$ cat src/rtl/uart_time_pkg.sv
// Shared definitions for the UART time-adjust frame parser: header defaults,
// FSM encoding, error codes, payload field indices and BCD field limits.
package uart_time_pkg;

    localparam logic [7:0] HDR0_DEF = 8'h55;
    localparam logic [7:0] HDR1_DEF = 8'hAA;

    localparam int unsigned NUM_FIELDS = 7;

    typedef enum logic [2:0] {
        ST_IDLE    = 3'd0,
        ST_HDR     = 3'd1,
        ST_PAYLOAD = 3'd2,
        ST_CSUM    = 3'd3,
        ST_HOLD    = 3'd4
    } state_e;

    localparam logic [1:0] ERR_OVERRUN  = 2'd0;
    localparam logic [1:0] ERR_TIMEOUT  = 2'd1;
    localparam logic [1:0] ERR_CHECKSUM = 2'd2;
    localparam logic [1:0] ERR_RANGE    = 2'd3;

    // Payload byte order on the wire, also the byte lane in the time word
    localparam int unsigned SEC   = 0;
    localparam int unsigned MIN   = 1;
    localparam int unsigned HOUR  = 2;
    localparam int unsigned WEEK  = 3;
    localparam int unsigned DAY   = 4;
    localparam int unsigned MONTH = 5;
    localparam int unsigned YEAR  = 6;

    // Inclusive BCD limits per field, indexed by the constants above
    localparam logic [7:0] FIELD_MIN [NUM_FIELDS] = '{8'h00, 8'h00, 8'h00, 8'h00, 8'h01, 8'h01, 8'h00};
    localparam logic [7:0] FIELD_MAX [NUM_FIELDS] = '{8'h59, 8'h59, 8'h23, 8'h06, 8'h31, 8'h12, 8'h99};

    // Both nibbles must be decimal digits; for valid BCD the binary order
    // matches the decimal order, so limits compare directly.
    function automatic logic bcd_in_range(input logic [7:0] val,
                                          input logic [7:0] lo,
                                          input logic [7:0] hi);
        logic digits_ok;
        digits_ok = (val[7:4] <= 4'd9) && (val[3:0] <= 4'd9);
        return digits_ok && (val >= lo) && (val <= hi);
    endfunction

endpackage

$ cat src/rtl/bcd_time_check.sv
// Combinational range check of the seven BCD time fields.
module bcd_time_check
    import uart_time_pkg::*;
(
    input  logic [55:0] payload_i,
    output logic        range_ok_o
);

    logic [NUM_FIELDS-1:0] field_ok_s;

    for (genvar g = 0; g < NUM_FIELDS; g++) begin : g_field
        assign field_ok_s[g] = bcd_in_range(payload_i[g*8 +: 8], FIELD_MIN[g], FIELD_MAX[g]);
    end

    assign range_ok_o = &field_ok_s;

endmodule

$ cat src/rtl/uart_time_frame_parser.sv
// Assembles HDR0 HDR1 sec min hour week day month year CSUM frames from the
// UART byte stream and offers each good frame as one 56-bit BCD time word.
module uart_time_frame_parser
    import uart_time_pkg::*;
#(
    parameter int unsigned TIMEOUT_CYC = 500000,
    parameter logic [7:0]  HDR0        = HDR0_DEF,
    parameter logic [7:0]  HDR1        = HDR1_DEF
) (
    input  logic        clk,
    input  logic        rstn,
    input  logic [7:0]  rx_byte,
    input  logic        rx_done,
    output logic [55:0] time_data,
    output logic        time_vld,
    input  logic        time_rdy,
    output logic        frame_err,
    output logic [1:0]  err_code,
    output logic        busy
);

    localparam int unsigned TW = (TIMEOUT_CYC > 1) ? $clog2(TIMEOUT_CYC) : 1;
    localparam logic [TW-1:0] TMO_LAST = TW'(TIMEOUT_CYC - 1);

    state_e        state_q;
    logic [55:0]   payload_q;
    logic [2:0]    cnt_q;
    logic [7:0]    sum_q;
    logic [TW-1:0] tmo_q;
    logic [55:0]   time_data_q;
    logic          time_vld_q;
    logic          frame_err_q;
    logic [1:0]    err_code_q;
    logic          range_ok_s;
    logic          tmo_hit_s;
    logic [5:0]    byte_lsb_s;

    bcd_time_check u_check (
        .payload_i  (payload_q),
        .range_ok_o (range_ok_s)
    );

    assign tmo_hit_s  = (tmo_q == TMO_LAST);
    assign byte_lsb_s = {cnt_q, 3'b000};

    // Frame FSM: byte path, inter-byte timeout, checksum/range verdict and hold
    always_ff @(posedge clk or negedge rstn) begin
        if (!rstn) begin
            state_q     <= ST_IDLE;
            payload_q   <= 56'd0;
            cnt_q       <= 3'd0;
            sum_q       <= 8'd0;
            tmo_q       <= '0;
            time_data_q <= 56'd0;
            time_vld_q  <= 1'b0;
            frame_err_q <= 1'b0;
            err_code_q  <= 2'd0;
        end else begin
            frame_err_q <= 1'b0;
            case (state_q)
                ST_IDLE: begin
                    tmo_q <= '0;
                    if (rx_done && (rx_byte == HDR0)) begin
                        state_q <= ST_HDR;
                    end
                end
                ST_HDR, ST_PAYLOAD, ST_CSUM: begin
                    if (rx_done) begin
                        // A byte on the terminal count still wins over the timeout
                        tmo_q <= '0;
                        if (state_q == ST_HDR) begin
                            if (rx_byte == HDR1) begin
                                state_q <= ST_PAYLOAD;
                                cnt_q   <= 3'd0;
                                sum_q   <= 8'd0;
                            end else if (rx_byte != HDR0) begin
                                state_q <= ST_IDLE;
                            end
                        end else if (state_q == ST_PAYLOAD) begin
                            payload_q[byte_lsb_s +: 8] <= rx_byte;
                            sum_q <= sum_q + rx_byte;
                            cnt_q <= cnt_q + 3'd1;
                            if (cnt_q == 3'd6) begin
                                state_q <= ST_CSUM;
                            end
                        end else if (rx_byte != sum_q) begin
                            state_q     <= ST_IDLE;
                            frame_err_q <= 1'b1;
                            err_code_q  <= ERR_CHECKSUM;
                        end else if (!range_ok_s) begin
                            state_q     <= ST_IDLE;
                            frame_err_q <= 1'b1;
                            err_code_q  <= ERR_RANGE;
                        end else begin
                            state_q     <= ST_HOLD;
                            time_data_q <= payload_q;
                            time_vld_q  <= 1'b1;
                        end
                    end else if (tmo_hit_s) begin
                        state_q     <= ST_IDLE;
                        tmo_q       <= '0;
                        frame_err_q <= 1'b1;
                        err_code_q  <= ERR_TIMEOUT;
                    end else begin
                        tmo_q <= tmo_q + TW'(1);
                    end
                end
                ST_HOLD: begin
                    tmo_q <= '0;
                    if (time_rdy) begin
                        state_q    <= ST_IDLE;
                        time_vld_q <= 1'b0;
                    end
                    // No buffer for a second frame: the byte is lost and flagged
                    if (rx_done) begin
                        frame_err_q <= 1'b1;
                        err_code_q  <= ERR_OVERRUN;
                    end
                end
                default: begin
                    state_q    <= ST_IDLE;
                    tmo_q      <= '0;
                    time_vld_q <= 1'b0;
                end
            endcase
        end
    end

    assign time_data = time_data_q;
    assign time_vld  = time_vld_q;
    assign frame_err = frame_err_q;
    assign err_code  = err_code_q;
    assign busy      = (state_q != ST_IDLE);

endmodule

$ cat config.mk
export PLATFORM = asap7
export DESIGN_NAME = uart_time_frame_parser
export DESIGN_NICKNAME = d
export VERILOG_FILES = /design/src/rtl/uart_time_pkg.sv /design/src/rtl/bcd_time_check.sv /design/src/rtl/uart_time_frame_parser.sv
export SDC_FILE = /design/constraint.sdc
export NUM_CORES = 1
export LEC_CHECK = 0
export ABC_AREA = 1
export ABC_CLOCK_PERIOD_IN_PS = 285
export BUFFER_PORTS_ARGS = -buffer_cell BUFx2_ASAP7_75t_R
export CORE_ASPECT_RATIO = 1.75
export CORE_UTILIZATION = 60
export CORNER = BC
export DETAILED_ROUTE_END_ITERATION = 8
export PLACE_DENSITY = 0.81
export SLEW_MARGIN = 20
export SYNTH_ARGS = -nofsm -noshare
export SYNTH_HDL_FRONTEND = slang
export SYNTH_SLANG_ARGS = --single-unit
$ cat constraint.sdc
# times in ps, capacitances in fF
create_clock -name clk -period 285 [get_ports clk]
set_input_delay 14.25 -clock clk [delete_from_list [all_inputs] [get_ports clk]]
set_output_delay 14.25 -clock clk [all_outputs]
set_load 10 [all_outputs]
Word-level counts from Yosys, hierarchy flattened --
Cells that the tools add are included.
Storage, ports and cells: register bits 149, input bits 12, output and inout bits 61, word-level logic and storage cells 141
Cells by class: $add $sub $neg 4, magnitude comparators 23, eq/ne operators 25, shifts and indexed selects 2, multiplexer cells 45, bitwise operators 4, reduce and logical (&&, ||, !) cells 29
Operators by type and width (count):
- 19-bit two-way mux | 3
- 56-bit bitwise mux | 1
- 4-bit less-or-equal comparator, second input constant | 14
- 8-bit by 8-bit variable shift with 56-bit output, first input constant | 1
- 8-bit by 8-bit variable part select with 56-bit output | 1
- 3-bit two-way mux | 14
- 8-bit two-way mux | 3
- 19-bit by 1-bit adder with 19-bit output, second input constant | 1
- 19-bit equality test, second input constant | 1
- 1-bit logical AND | 17
- 8-bit by 1-bit >= comparator with 1-bit output, second input constant | 2
- 8-bit by 6-bit less-or-equal comparator with 1-bit output, second input constant | 2
- 8-bit by 7-bit less-or-equal comparator with 1-bit output, second input constant | 2
- 2-bit != test, second input constant | 8
- 2-bit two-way mux | 7
- 7-bit AND reduction | 2
- 1-bit two-way mux | 13
- 12-bit AND reduction | 1
- 5-bit != test, second input constant | 2
- 3-bit != test, second input constant | 3
- 3-bit case mux with 3 select lines | 1
- 8-bit adder | 1
- 8-bit by 7-bit equality test with 1-bit output, second input constant | 1
- 8-bit equality test, second input constant | 1
- other kinds (23) | 30

Logic depth before layout (Yosys ltp) --
Gate-level depths: netlist of the first run.
depth after elaboration 11, depth in mapped cells 12, gate-level depth less buffers 10

Modules after synthesis --
From an unflattened synthesis of the first run, not the netlist that was laid out.
Second synthesis, totals: cells, all modules 847, area total of the unflattened synthesis 117.719 sq um
By module, submodules not included:
- uart_time_frame_parser | times used 1, cells an instance 786, area an instance 112.179 sq um, sequential area each 56.483 sq um
- bcd_time_check | times used 1, cells an instance 61, area an instance 5.540 sq um, sequential area each 0.000 sq um

Worst setup path before layout of the first run --
Ideal clock, no wire load.
path kind register to register, from register state_q[1], to register payload_q[6], library setup time 14.7 ps, arrival time 204.0 ps, required time 270.3 ps, path slack 66.3 ps, cell stages (with the launch flop) 9, path buffers 2, period minus slack after synthesis 218.7 ps, cells stage by stage DFFASRHQNx1 -> INVx2 -> AND3x4 -> NAND2x2 -> OR4x1 -> BUFx3 -> BUFx3 -> NAND2x1 -> OA21x2
On the way: longest elaborated chain between the ends 3, elaborated cells between the ends (all ways) 6, classes of those cells 3 x eq/ne; 1 x bitwise; 2 x reduce/logical
Ends and longest elaborated chain:
- start: declaration | RTL line uart_time_frame_parser.sv:25 | state_e state_q;
- start signal: assignment | RTL line uart_time_frame_parser.sv:49 | state_q <= ST_IDLE;
- start signal: assignment | RTL line uart_time_frame_parser.sv:64 | state_q <= ST_HDR;
- start signal: assignment | RTL line uart_time_frame_parser.sv:73 | state_q <= ST_PAYLOAD;
- 3-bit by 1-bit equality test with 1-bit output, or another cell as far along | RTL line uart_time_frame_parser.sv:60, uart_time_frame_parser.sv:71
- 3-bit OR reduction or 1-bit inverter (tied branches)
- 4-bit AND reduction (no line) (*)
- end signal: indexed assignment | RTL line uart_time_frame_parser.sv:80 | payload_q[byte_lsb_s +: 8] <= rx_byte;
- end: declaration | RTL line uart_time_frame_parser.sv:26 | logic [55:0] payload_q;
Every way passes the cells marked *; elsewhere a longest branch is shown, timed or not. A chain may end at the register's enable or synchronous reset.

Worst setup path after layout of the first run --
from register state_q[2], to register time_data_q[18], in the netlist time_data[18]
On the way: longest elaborated chain between the ends 3, elaborated cells between the ends (all ways) 7, classes of those cells 3 x eq/ne; 2 x bitwise; 2 x reduce/logical
Ends and longest elaborated chain:
- 3-bit by 1-bit equality test with 1-bit output, or another cell as far along | RTL line uart_time_frame_parser.sv:60, uart_time_frame_parser.sv:71
- 3-bit OR reduction or 1-bit inverter (tied branches)
- 12-bit AND reduction (no line) (*)
- end signal: assignment | RTL line uart_time_frame_parser.sv:96 | time_data_q <= payload_q;
- end: declaration | RTL line uart_time_frame_parser.sv:30 | logic [55:0] time_data_q;
Marks and branches as above.

==> results.md, run 1 <==
- Io pins: 73
- Reg2reg end: time_data[18]
- First DRT Iteration DRCs: 110
- Initial core utilization: 60.5%
- First-pass GRT wire length: 3.41 mm
- Remaining Overflow, GRT: 0
- Clock-pin slew on the worst setup and hold paths: 13 ps
- Cell Count Post-Placement: 1095
- R2r setup slk: 31 ps
- Worst EP arrival: 299 ps
- Max Fclk: 3940 MHz
- DIE WIDTH: 12.4 um
- Synth Warn #: 1
- Worst Setup End Kind: flip-flop
- CTS tree: done
- Hpwl dp: 1.48 mm
- Hold path start: rx_done
- Vias per cell: 6.21
- CTS buffer count: 17
- Min-Delay Endpoint: err_code[0]
- Hold slack: 3.09 ps
- LEAKAGE: 67.3 nW
- Post-synthesis sequential area ratio: 49.8%
- Vias in the first global route: 6913
- H-tree depth: 4
- Routability cong.: 0.558
- TNS Setup: 0 ps
- Tmin final: 254 ps
- P&R area growth vs syn: 17.4%
- WL/cell: 1.81 um
- Netlist cell types: 35
- N_diodes: 0
- Worst reg2reg startpoint: state_q[2]
- CTS Buffer Depth: 2
- Root Driver: BUFx4
- Std-Cell Rows: 67
- Final hold vios: 0
- Share of layout cells above drive strength 1: 20.0%
- Power per standard cell area: 18400 nW/um^2
- Final Cell Area: 133 um^2
- Worst-Skew Late Latency: 64 ps
- Max cap viols: 0
- Core area: 188 um^2
- Clock skew: 5.45 ps
- Syn Area/Cell: 0.147 um^2
- Hold depth: 5
- # DRC: 0
- Final wirelength: 2.09 mm
- Primary FF master, synth: DFFASRHQNx1
- Crit path launch type: flip-flop
- Resize count post-CTS: 0
- Worst Setup Path Type: flip-flop to flip-flop
- Die footprint: 250 um^2
- Final Instance Count excl. Fillers: 1155
- Register-to-Register Path Depth: 10
- CP max FO: 32
- Peak supply drop: 0.00758 V
- Post-Synthesis Cells: 770
- Period utilization: 89.0%
- Async S/R FF share, synth: 100%
- Synth Cell Area: 113 um^2
- Flops & latches, synth: 149
- Die H: 20.2 um
- Status: finished, final reports clean
- DRT antenna net count: 0
- Tot GR Track Use: 10.7%
- Setup violations, final: 0
- Slew Viols, Final: 0
- Pin count of the biggest net entering global routing: 44
- Clock sink count: 149
- Worst hold path class: primary input to flip-flop
- Post-DP Area: 126 um^2
- RSZ-0062 raised after global routing: no
- Tightest Pin Transition: 144 ps
- Final net count: 1023
- CP Data Required Time: 330 ps
- Max-slew headroom: 54.9%
- DR vias: 7176
- DRT Pass-1 Iters: 4
- Port bufs: 72
[cell usage after synthesis (4+ instances only)]
cell type	number	area (um^2)
AND2x2	12	1.05
AND3x1	25	2.19
AND4x1	5	0.510
AO21x1	51	4.46
AOI21x1	14	1.63
BUFx12f	4	1.05
BUFx2	16	1.17
BUFx3	13	1.14
BUFx4f	4	0.467
DFFASRHQNx1	149	56.5
INVx1	111	4.86
INVx2	4	0.233
NAND2x1	75	6.56
NAND3x1	10	1.60
NOR2x1	106	9.27
OA21x2	21	2.14
OAI21x1	102	11.9
OAI22x1	5	0.729
OR2x2	4	0.350
OR4x1	5	0.510
XOR2x2	10	1.60
[registers in the layout, summed over array words and instances, names as in the netlist]
name and count:
payload_q 56, time_data 56, tmo_q 19, sum_q 8, cnt_q 3, state_q 3, err_code 2, frame_err 1
time_vld 1
[report_power, final]
group          internal [mW]  switching [mW]  total [mW]  leakage, nW
combinational          0.290           0.447       0.738         45.7
clock                  0.441           0.323       0.764         4.69
sequential             0.793           0.158       0.950         16.9
total                   1.52           0.928        2.45         67.3
[how the worst max path moves through the flow]
stage	slack (ps)	endpoint	from	cells after the start
after floorplan	66	payload_q[6]	state_q[1]	8
after global placement	44	payload_q[4]	state_q[1]	6
final	31	time_data[18]	state_q[2]	10
after CTS	39	payload_q[6]	state_q[1]	6
after global routing	25	time_data[19]	state_q[2]	10
after detailed placement	43	payload_q[2]	state_q[1]	6
[layer usage]
metal  GRT usage [%]  routed length, um  up-vias
M3              25.1               1230      388
M2              21.3                625     3978
M1                 -                  -     2747
M6                 0                  0        0
M5              2.98                 62        0
M7                 0                  0        -
M4              2.30                175       63
[cell families after synthesis]
kind of cell | Yosys count | synth area share [%]
AND/OR/NAND/NOR | 254 | 21.0
AO/OA/AOI/OAI | 195 | 18.7
buffers and inverters | 156 | 8.27
flip-flops | 149 | 49.8
XOR/XNOR | 11 | 1.57
adder cells (fa/ha/maj) | 4 | 0.655
other | 1 | 0.0385
[critical path, cell delays in order (launching register included)]
cell and delay (ps):
DFFASRHQNx1 58, INVx1 18, AOI21x1 14, NAND2x1 16, NOR2x1 10, NAND2x1 11
NOR2x1 13, NAND2x2 21, BUFx6f 26, OAI21x1 16, OAI21x1 8
[metrics by stage]
stage / util, % / setup WS, ps / power, mW
3_3_place_gp: 67.2 / 44.3 / 1.68
3_5_place_dp: 67.2 / 43.0 / 1.69
5_1_grt: 71.1 / 25.2 / 2.52
2_1_floorplan: - / 66.3 / 1.60
6_report: 71.1 / 31.2 / 2.45
4_1_cts: 71.1 / 38.7 / 2.46
[area by class of cell]
type                            instances  area [um^2]
Clock inverter                         10        0.831
Clock buffer                           22         4.32
Fill cell                            1017         54.3
Inverter                              117         5.28
Multi-Input combinational cell        464         47.6
Sequential cell                       149         56.5
Tap cell                              134         3.91
Timing Repair Buffer                  110         8.35
Tie cell                              149         6.52
[placed cells by master (no fill, tap or decap), drive strengths merged, types with 10 or more instances in the layout]
master,Yosys,routed
DFFASRHQN,149,149
XOR2,10,10
NAND3,10,10
AND3,26,26
BUF,39,132
OA21,21,21
NAND2,78,78
AO21,51,51
TIEHI,1,149
NOR2,108,108
AOI21,14,14
OAI21,102,102
INV,117,127
AND2,14,14
[timing repair]
item	CTS	global route
hold buffers	28	0
endpoints found under the hold margin	108	0
setup buffers	0	0
No activity file was read; power rests on OpenSTA's default activity.
==> run 2: changes to the inputs <==
--- a/config.mk
+++ b/config.mk
@@ -6,13 +6,13 @@
 export NUM_CORES = 1
 export LEC_CHECK = 0
 export ABC_AREA = 1
-export ABC_CLOCK_PERIOD_IN_PS = 285
+export ABC_CLOCK_PERIOD_IN_PS = 220
 export BUFFER_PORTS_ARGS = -buffer_cell BUFx2_ASAP7_75t_R
 export CORE_ASPECT_RATIO = 1.75
-export CORE_UTILIZATION = 60
+export CORE_UTILIZATION = 54
 export CORNER = BC
 export DETAILED_ROUTE_END_ITERATION = 8
-export PLACE_DENSITY = 0.81
+export PLACE_DENSITY = 0.77
 export SLEW_MARGIN = 20
 export SYNTH_ARGS = -nofsm -noshare
 export SYNTH_HDL_FRONTEND = slang
==> constraint.sdc (replaced) <==
# times in ps, capacitances in fF
create_clock -name clk -period 220 [get_ports clk]
set_input_delay 11 -clock clk [delete_from_list [all_inputs] [get_ports clk]]
set_output_delay 11 -clock clk [all_outputs]
set_load 10 [all_outputs]
==> results.md, run 2 (same netlist as run 1, synthesis figures left out) <==
- Core area: 206 um^2 (+9.9%)
- Vias per cell: 6.03 (-3.0%)
- Max cap viols: 0 (unchanged)
- CP max FO: 31 (-3.1%)
- Post-DP Area: 131 um^2 (+3.9%)
- Slew Viols, Final: 0 (unchanged)
- Final wirelength: 2.05 mm (-1.9%)
- Clock power share: 30.1% (-1.1 points)
- Worst Setup Path Type: flip-flop to flip-flop
- Port bufs: 72 (unchanged)
- Top sig layer: M5
- Worst EP arrival: 266 ps (-33 ps)
- Sw frac: 37.1% (-0.72 points)
- Share of layout cells above drive strength 1: 24.0% (+4.0 points)
- CP max stage delay: 46 ps (-11 ps)
- H-tree depth: 4 (unchanged)
- Root Driver: BUFx4
- Cell Count Post-Placement: 1151 (+5.1%)
- Worst Setup End Kind: flip-flop
- M3 routed WL: 1.18 mm (-3.8%)
- # DRC: 0 (unchanged)
- Worst reg2reg startpoint: sum_q[7]
- Vias in the first global route: 6943 (+0.43%)
- CTS tree: done
- Power, Total: 3.27 mW (+33%)
- DRT antenna net count: 0 (unchanged)
- Clock-pin slew on the worst setup and hold paths: 13 ps (about the same)
- Setup violations, final: 0 (unchanged)
- M4 wire length: 155 um (-11%)
- N_diodes: 0 (unchanged)
- Final Cell Area: 139 um^2 (+4.0%)
- Tightest Pin Transition: 129 ps (-15.3 ps)
- Worst hold path class: primary input to flip-flop
- Reg2reg end: time_data[21]
- Worst-Skew Late Latency: 64 ps (about the same)
- Std-Cell Rows: 70 (+4.5%)
- Routability cong.: 0.546 (-2.2%)
- Max-slew headroom: 59.7% (+4.8 points)
- Hold slack: 1.05 ps (-2.04 ps)
- P&R area growth vs syn: 22.1%
- WL/cell: 1.69 um (-6.7%)
- Min-Delay Endpoint: sum_q[6]
- R2r setup slk: 0.4 ps (-31 ps)
- Register-to-Register Path Depth: 10 (unchanged)
- Most frequent cells in the layout: 149 x DFFASRHQNx1, 149 x TIEHIx1, 111 x INVx1
- Crit path cell chain: XNOR2x1 > INVx2 > NAND2x1 > NOR2x1 > NAND2x2 > NOR2x2 > NAND2x2 > BUFx6f > OAI21x1 > OAI21x1
- M2 WL: 666 um (+6.6%)
- Hpwl dp: 1.57 mm (+6.0%)
- CP Data Required Time: 266 ps (-64 ps)
- Remaining Overflow, GRT: 0 (unchanged)
- Peak supply drop: 0.0138 V (+82%)
- Tot GR Track Use: 9.45% (-1.3 points)
- Io pins: 73 (unchanged)
- Final hold vios: 0 (unchanged)
- Max Fclk: 4550 MHz (+16%)
- DIE WIDTH: 13.0 um (+4.5%)
- Status: finished, final reports clean
- Post-layout util: 67.2% (-3.8 points)
- First DRT Iteration DRCs: 83 (-25%)
- RSZ-0062 raised after global routing: yes
- Die footprint: 274 um^2 (+9.6%)
- Hold path start: rx_byte[6]
- Crit path max-delay family: simple AND/OR/NAND/NOR gates
- Die H: 21.2 um (+4.9%)
- Max stage delay cell, worst path: DFFASRHQNx1
- Tmin final: 220 ps (-34.2 ps)
- LEAKAGE: 74.1 nW (+10%)
- Pin count of the biggest net entering global routing: 60 (+36%)
- Period utilization: 99.8% (+11 points)
- Clock skew: 5.53 ps (+0.0860 ps)
- Comb power frac: 33.5% (+3.4 points)
- Register share of total power: 36.4% (-2.4 points)
- Hold depth: 5 (unchanged)
- Crit path launch type: flip-flop
- Clock sink count: 149 (unchanged)
- P_int: 2.06 mW (+35%)
- Final net count: 1077 (+5.3%)
- Sw Pwr: 1.21 mW (+31%)
- Initial core utilization: 55.0% (-5.5 points)
- First-pass GRT wire length: 3.36 mm (-1.5%)
- Buffer and inverter count on the worst path: 2 (unchanged)
- Power per standard cell area: 23600 nW/um^2 (+28%)
- DRT Pass-1 Iters: 3 (-1)
- CTS Buffer Depth: 2 (unchanged)
- CTS buffer count: 17 (unchanged)
- Final Instance Count excl. Fillers: 1214 (+5.1%)
- DR vias: 7316 (+2.0%)
run 2: cell count changes in the layout (fill, tap and decap cells not counted):
| cell | delta |
|---|---|
| AND2x4 | -2 |
| BUFx6f | +7 |
| AND2x6 | +2 |
| BUFx3 | +45 |
| AND3x2 | +1 |
| BUFx4f | +1 |
| AND3x1 | -1 |
run 2: what timing repair did:
item                                    CTS  global route
hold buffers                             27             2
setup buffers                             0             3
gates resized for setup                   0             4
endpoints found under the setup margin    0            42
endpoints found under the hold margin   218             9
run 2: area by class of cell:
type | instances | area, um^2
Fill cell | 1137 | 67.6
Sequential cell | 149 | 56.5
Multi-Input combinational cell | 464 | 47.6
Timing Repair Buffer | 164 | 13.5
Tie cell | 149 | 6.52
Inverter | 117 | 5.28
Clock buffer | 21 | 4.24
Tap cell | 140 | 4.08
Clock inverter | 10 | 0.831
run 2: worst max path at each step:
stage | from | end | depth (start not counted)
6_report | sum_q[7] | time_data[21] | 10
3_5_place_dp | sum_q[7] | err_code[0] | 11
5_1_grt | sum_q[7] | err_code[1] | 11
2_1_floorplan | state_q[1] | payload_q[6] | 8
3_3_place_gp | payload_q[42] | err_code[1] | 11
4_1_cts | payload_q[42] | err_code[0] | 10
run 2: metal layers:
layer	track usage, %	vias to the layer above
M1	-	2853
M2	19.6	4081
M3	21.6	332
M4	2.16	50
M5	2.37	0
M6	0	0
M7	0	-
run 2: power by group through the flow:
stage / Sequential [mW] / Combinational, mW / Clock [mW]
floorplan: 1.22 / 0.851 / 0
global placement: 1.21 / 1.06 / 0
detailed placement: 1.21 / 1.06 / 0
CTS: 1.19 / 1.09 / 0.990
global route: 1.20 / 1.15 / 1.02
finish: 1.19 / 1.10 / 0.984
run 2: stage by stage:
stage	setup WS, ps	setup TNS [ps]
after detailed placement	5.17	0
after global placement	7.22	0
after CTS	1.91	0
after global routing	-3.64	-38.1
final	0.431	0
after floorplan	1.31	0
run 2: tightest hold or removal path: cells and delay by family:
| family | cells | cell delay [ps] |
|---|---|---|
| xor gates and xnor gates | 2 | 36 |
| buffers and inverters | 2 | 23 |
| AOI/OAI and AO/OA | 1 | 6 |
==> run 3: changes to the inputs <==
--- a/config.mk
+++ b/config.mk
@@ -8,11 +8,13 @@
 export ABC_AREA = 1
 export ABC_CLOCK_PERIOD_IN_PS = 220
 export BUFFER_PORTS_ARGS = -buffer_cell BUFx2_ASAP7_75t_R
+export CAP_MARGIN = 20
 export CORE_ASPECT_RATIO = 1.75
 export CORE_UTILIZATION = 54
 export CORNER = BC
 export DETAILED_ROUTE_END_ITERATION = 8
 export PLACE_DENSITY = 0.77
+export RECOVER_POWER = 100
 export SLEW_MARGIN = 20
 export SYNTH_ARGS = -nofsm -noshare
 export SYNTH_HDL_FRONTEND = slang
==> results.md, run 3 (same netlist as run 1, synthesis figures left out) <==
- RSZ-0062 raised after global routing: yes
- Worst setup margin: 0.435 ps (+0.00411 ps)
- TNS Setup: 0 ps (unchanged)
- Final hold vios: 0 (unchanged)
- Max Fclk: 4550 MHz (about the same)
- Final wirelength: 2.05 mm (about the same)
- Min-Delay Endpoint: sum_q[6]
- Die footprint: 274 um^2 (unchanged)
- Comb power frac: 33.4% (about the same)
- Worst Setup End Kind: flip-flop
- H-tree depth: 4 (unchanged)
- Routability cong.: 0.546 (unchanged)
- Slew Viols, Final: 0 (unchanged)
- Sw frac: 37.1% (about the same)
- Clock-pin slew on the worst setup and hold paths: 13 ps (about the same)
- Power per standard cell area: 23600 nW/um^2 (about the same)
- Worst Setup Path Type: flip-flop to flip-flop
- Port bufs: 72 (unchanged)
- Tightest Pin Transition: 226 ps (+97.1 ps)
- Clock power share: 30.1% (about the same)
- CTS Buffer Depth: 2 (unchanged)
- LEAKAGE: 73.7 nW (-0.45%)
- CP Data Required Time: 266 ps (about the same)
- Worst hold path class: primary input to flip-flop
- Period utilization: 99.8% (about the same)
- Worst-Skew Late Latency: 64 ps (about the same)
- Hpwl dp: 1.57 mm (unchanged)
- Worst reg2reg startpoint: sum_q[7]
- Remaining Overflow, GRT: 0 (unchanged)
- Hold slack: 1.05 ps (+0.00429 ps)
- CP max stage delay: 46 ps (about the same)
- Status: finished, final reports clean
- DRT Pass-1 Iters: 3 (unchanged)
- Crit path cell chain: XNOR2x1 > INVx2 > NAND2x1 > NOR2x1 > NAND2x2 > NOR2x2 > NAND2x2 > BUFx6f > OAI21x1 > OAI21x1
- Pin count of the biggest net entering global routing: 60 (unchanged)
- WL/cell: 1.69 um (about the same)
- Most frequent cells in the layout: 149 x DFFASRHQNx1, 149 x TIEHIx1, 111 x INVx1
- Crit path from: sum_q[7]
- Tmin final: 220 ps (-0.00411 ps)
- Core area: 206 um^2 (unchanged)
- First DRT Iteration DRCs: 83 (unchanged)
- Peak supply drop: 0.0138 V (about the same)
- Initial core utilization: 55.0% (unchanged)
- N_diodes: 0 (unchanged)
- Worst EP arrival: 266 ps (about the same)
- P&R area growth vs syn: 21.9%
- CP max FO: 31 (unchanged)
- # DRC: 0 (unchanged)
- Setup violations, final: 0 (unchanged)
- Sw Pwr: 1.21 mW (about the same)
- Max-slew headroom: 29.4% (-30 points)
- DIE WIDTH: 13.0 um (unchanged)
- Buffer and inverter count on the worst path: 2 (unchanged)
- Share of layout cells above drive strength 1: 24.0% (unchanged)
- Hold depth: 5 (unchanged)
- Vias per cell: 6.04 (+0.16%)
- Std-Cell Rows: 70 (unchanged)
- Vias in the first global route: 6943 (unchanged)
- Max stage delay cell, worst path: DFFASRHQNx1
- DR vias: 7328 (+0.16%)
- Tot GR Track Use: 9.45% (unchanged)
- CTS buffer count: 17 (unchanged)
- Crit path launch type: flip-flop
- Clock skew: 5.53 ps (-0.000140 ps)
- Die H: 21.2 um (unchanged)
- DRT antenna net count: 0 (unchanged)
- Reg2reg end: time_data[21]
- Io pins: 73 (unchanged)
- Crit path max-delay family: simple AND/OR/NAND/NOR gates
- Worst path depth: 10 (unchanged)
- R2r setup slk: 0.4 ps (about the same)
- Root Driver: BUFx4
- Register-to-Register Path Depth: 10 (unchanged)
- First-pass GRT wire length: 3.36 mm (unchanged)
- P_int: 2.05 mW (-0.20%)
- Hold path start: rx_byte[6]
- Register share of total power: 36.5% (about the same)
- Final net count: 1077 (unchanged)
- Max cap viols: 0 (unchanged)
- CTS tree: done
- DP Worst Slack: 5.17 ps (unchanged)
- Clock sink count: 149 (unchanged)
-- run 3: cell count changes in the layout (fill, tap and decap cells not counted) --
cell / before / now
BUFx6f: 10 / 8
BUFx2: 100 / 108
BUFx3: 53 / 47
-- run 3: routing by layer --
layer / vias to the layer above / routed length (um) / share of wire (%) / global-route usage, %
M7: - / 0 / 0 / 0
M6: 0 / 0 / 0 / 0
M5: 0 / 47 / 2.3 / 2.37
M4: 50 / 153 / 7.5 / 2.16
M3: 332 / 1180 / 58 / 21.6
M2: 4093 / 668 / 33 / 19.6
M1: 2853 / - / - / -
-- run 3: metrics by stage --
stage	std cells	power [mW]	util, %	instance area (um^2)
2_1_floorplan	918	2.07	-	120
3_5_place_dp	1151	2.27	63.6	131
6_report	1214	3.27	67.1	138
3_3_place_gp	1151	2.27	63.6	131
5_1_grt	1214	3.37	67.1	138
4_1_cts	1209	3.27	67.0	138
-- run 3: worst max path at each step --
| stage | end | slack, ps |
|---|---|---|
| final | time_data[21] | 0.4 |
| after global routing | err_code[1] | -4 |
| after CTS | err_code[0] | 2 |
| after detailed placement | err_code[0] | 5 |
| after global placement | err_code[1] | 7 |
| after floorplan | payload_q[6] | 1 |
-- run 3: power by group through the flow --
stage	combinational (mW)	sequential (mW)	clock, mW
3_5_place_dp	1.06	1.21	0
3_3_place_gp	1.06	1.21	0
5_1_grt	1.14	1.20	1.02
2_1_floorplan	0.851	1.22	0
6_report	1.09	1.19	0.984
4_1_cts	1.09	1.19	0.990
-- run 3: cell type report --
cell class	instances	area, um^2
fillers	1143	67.8
flip-flops and latches	149	56.5
multi-input cells	464	47.6
repair buffers	164	13.3
tie cells	149	6.52
inverters	117	5.28
clock buffers	21	4.24
well taps	140	4.08
clock inverters	10	0.831
-- run 3: worst min-delay path: stages --
cell and delay, ps:
BUFx2 10, BUFx2 13, XOR2x2 19, XOR2x2 17, OAI22x1 6
-- run 3: repair_timing --
| action | 4_1_cts | 5_1_grt |
|---|---|---|
| setup buffers | 0 | 3 |
| resized for setup | 0 | 4 |
| hold endpoints to repair | 218 | 9 |
| hold buffers | 27 | 2 |
| setup endpoints to repair | 0 | 42 |
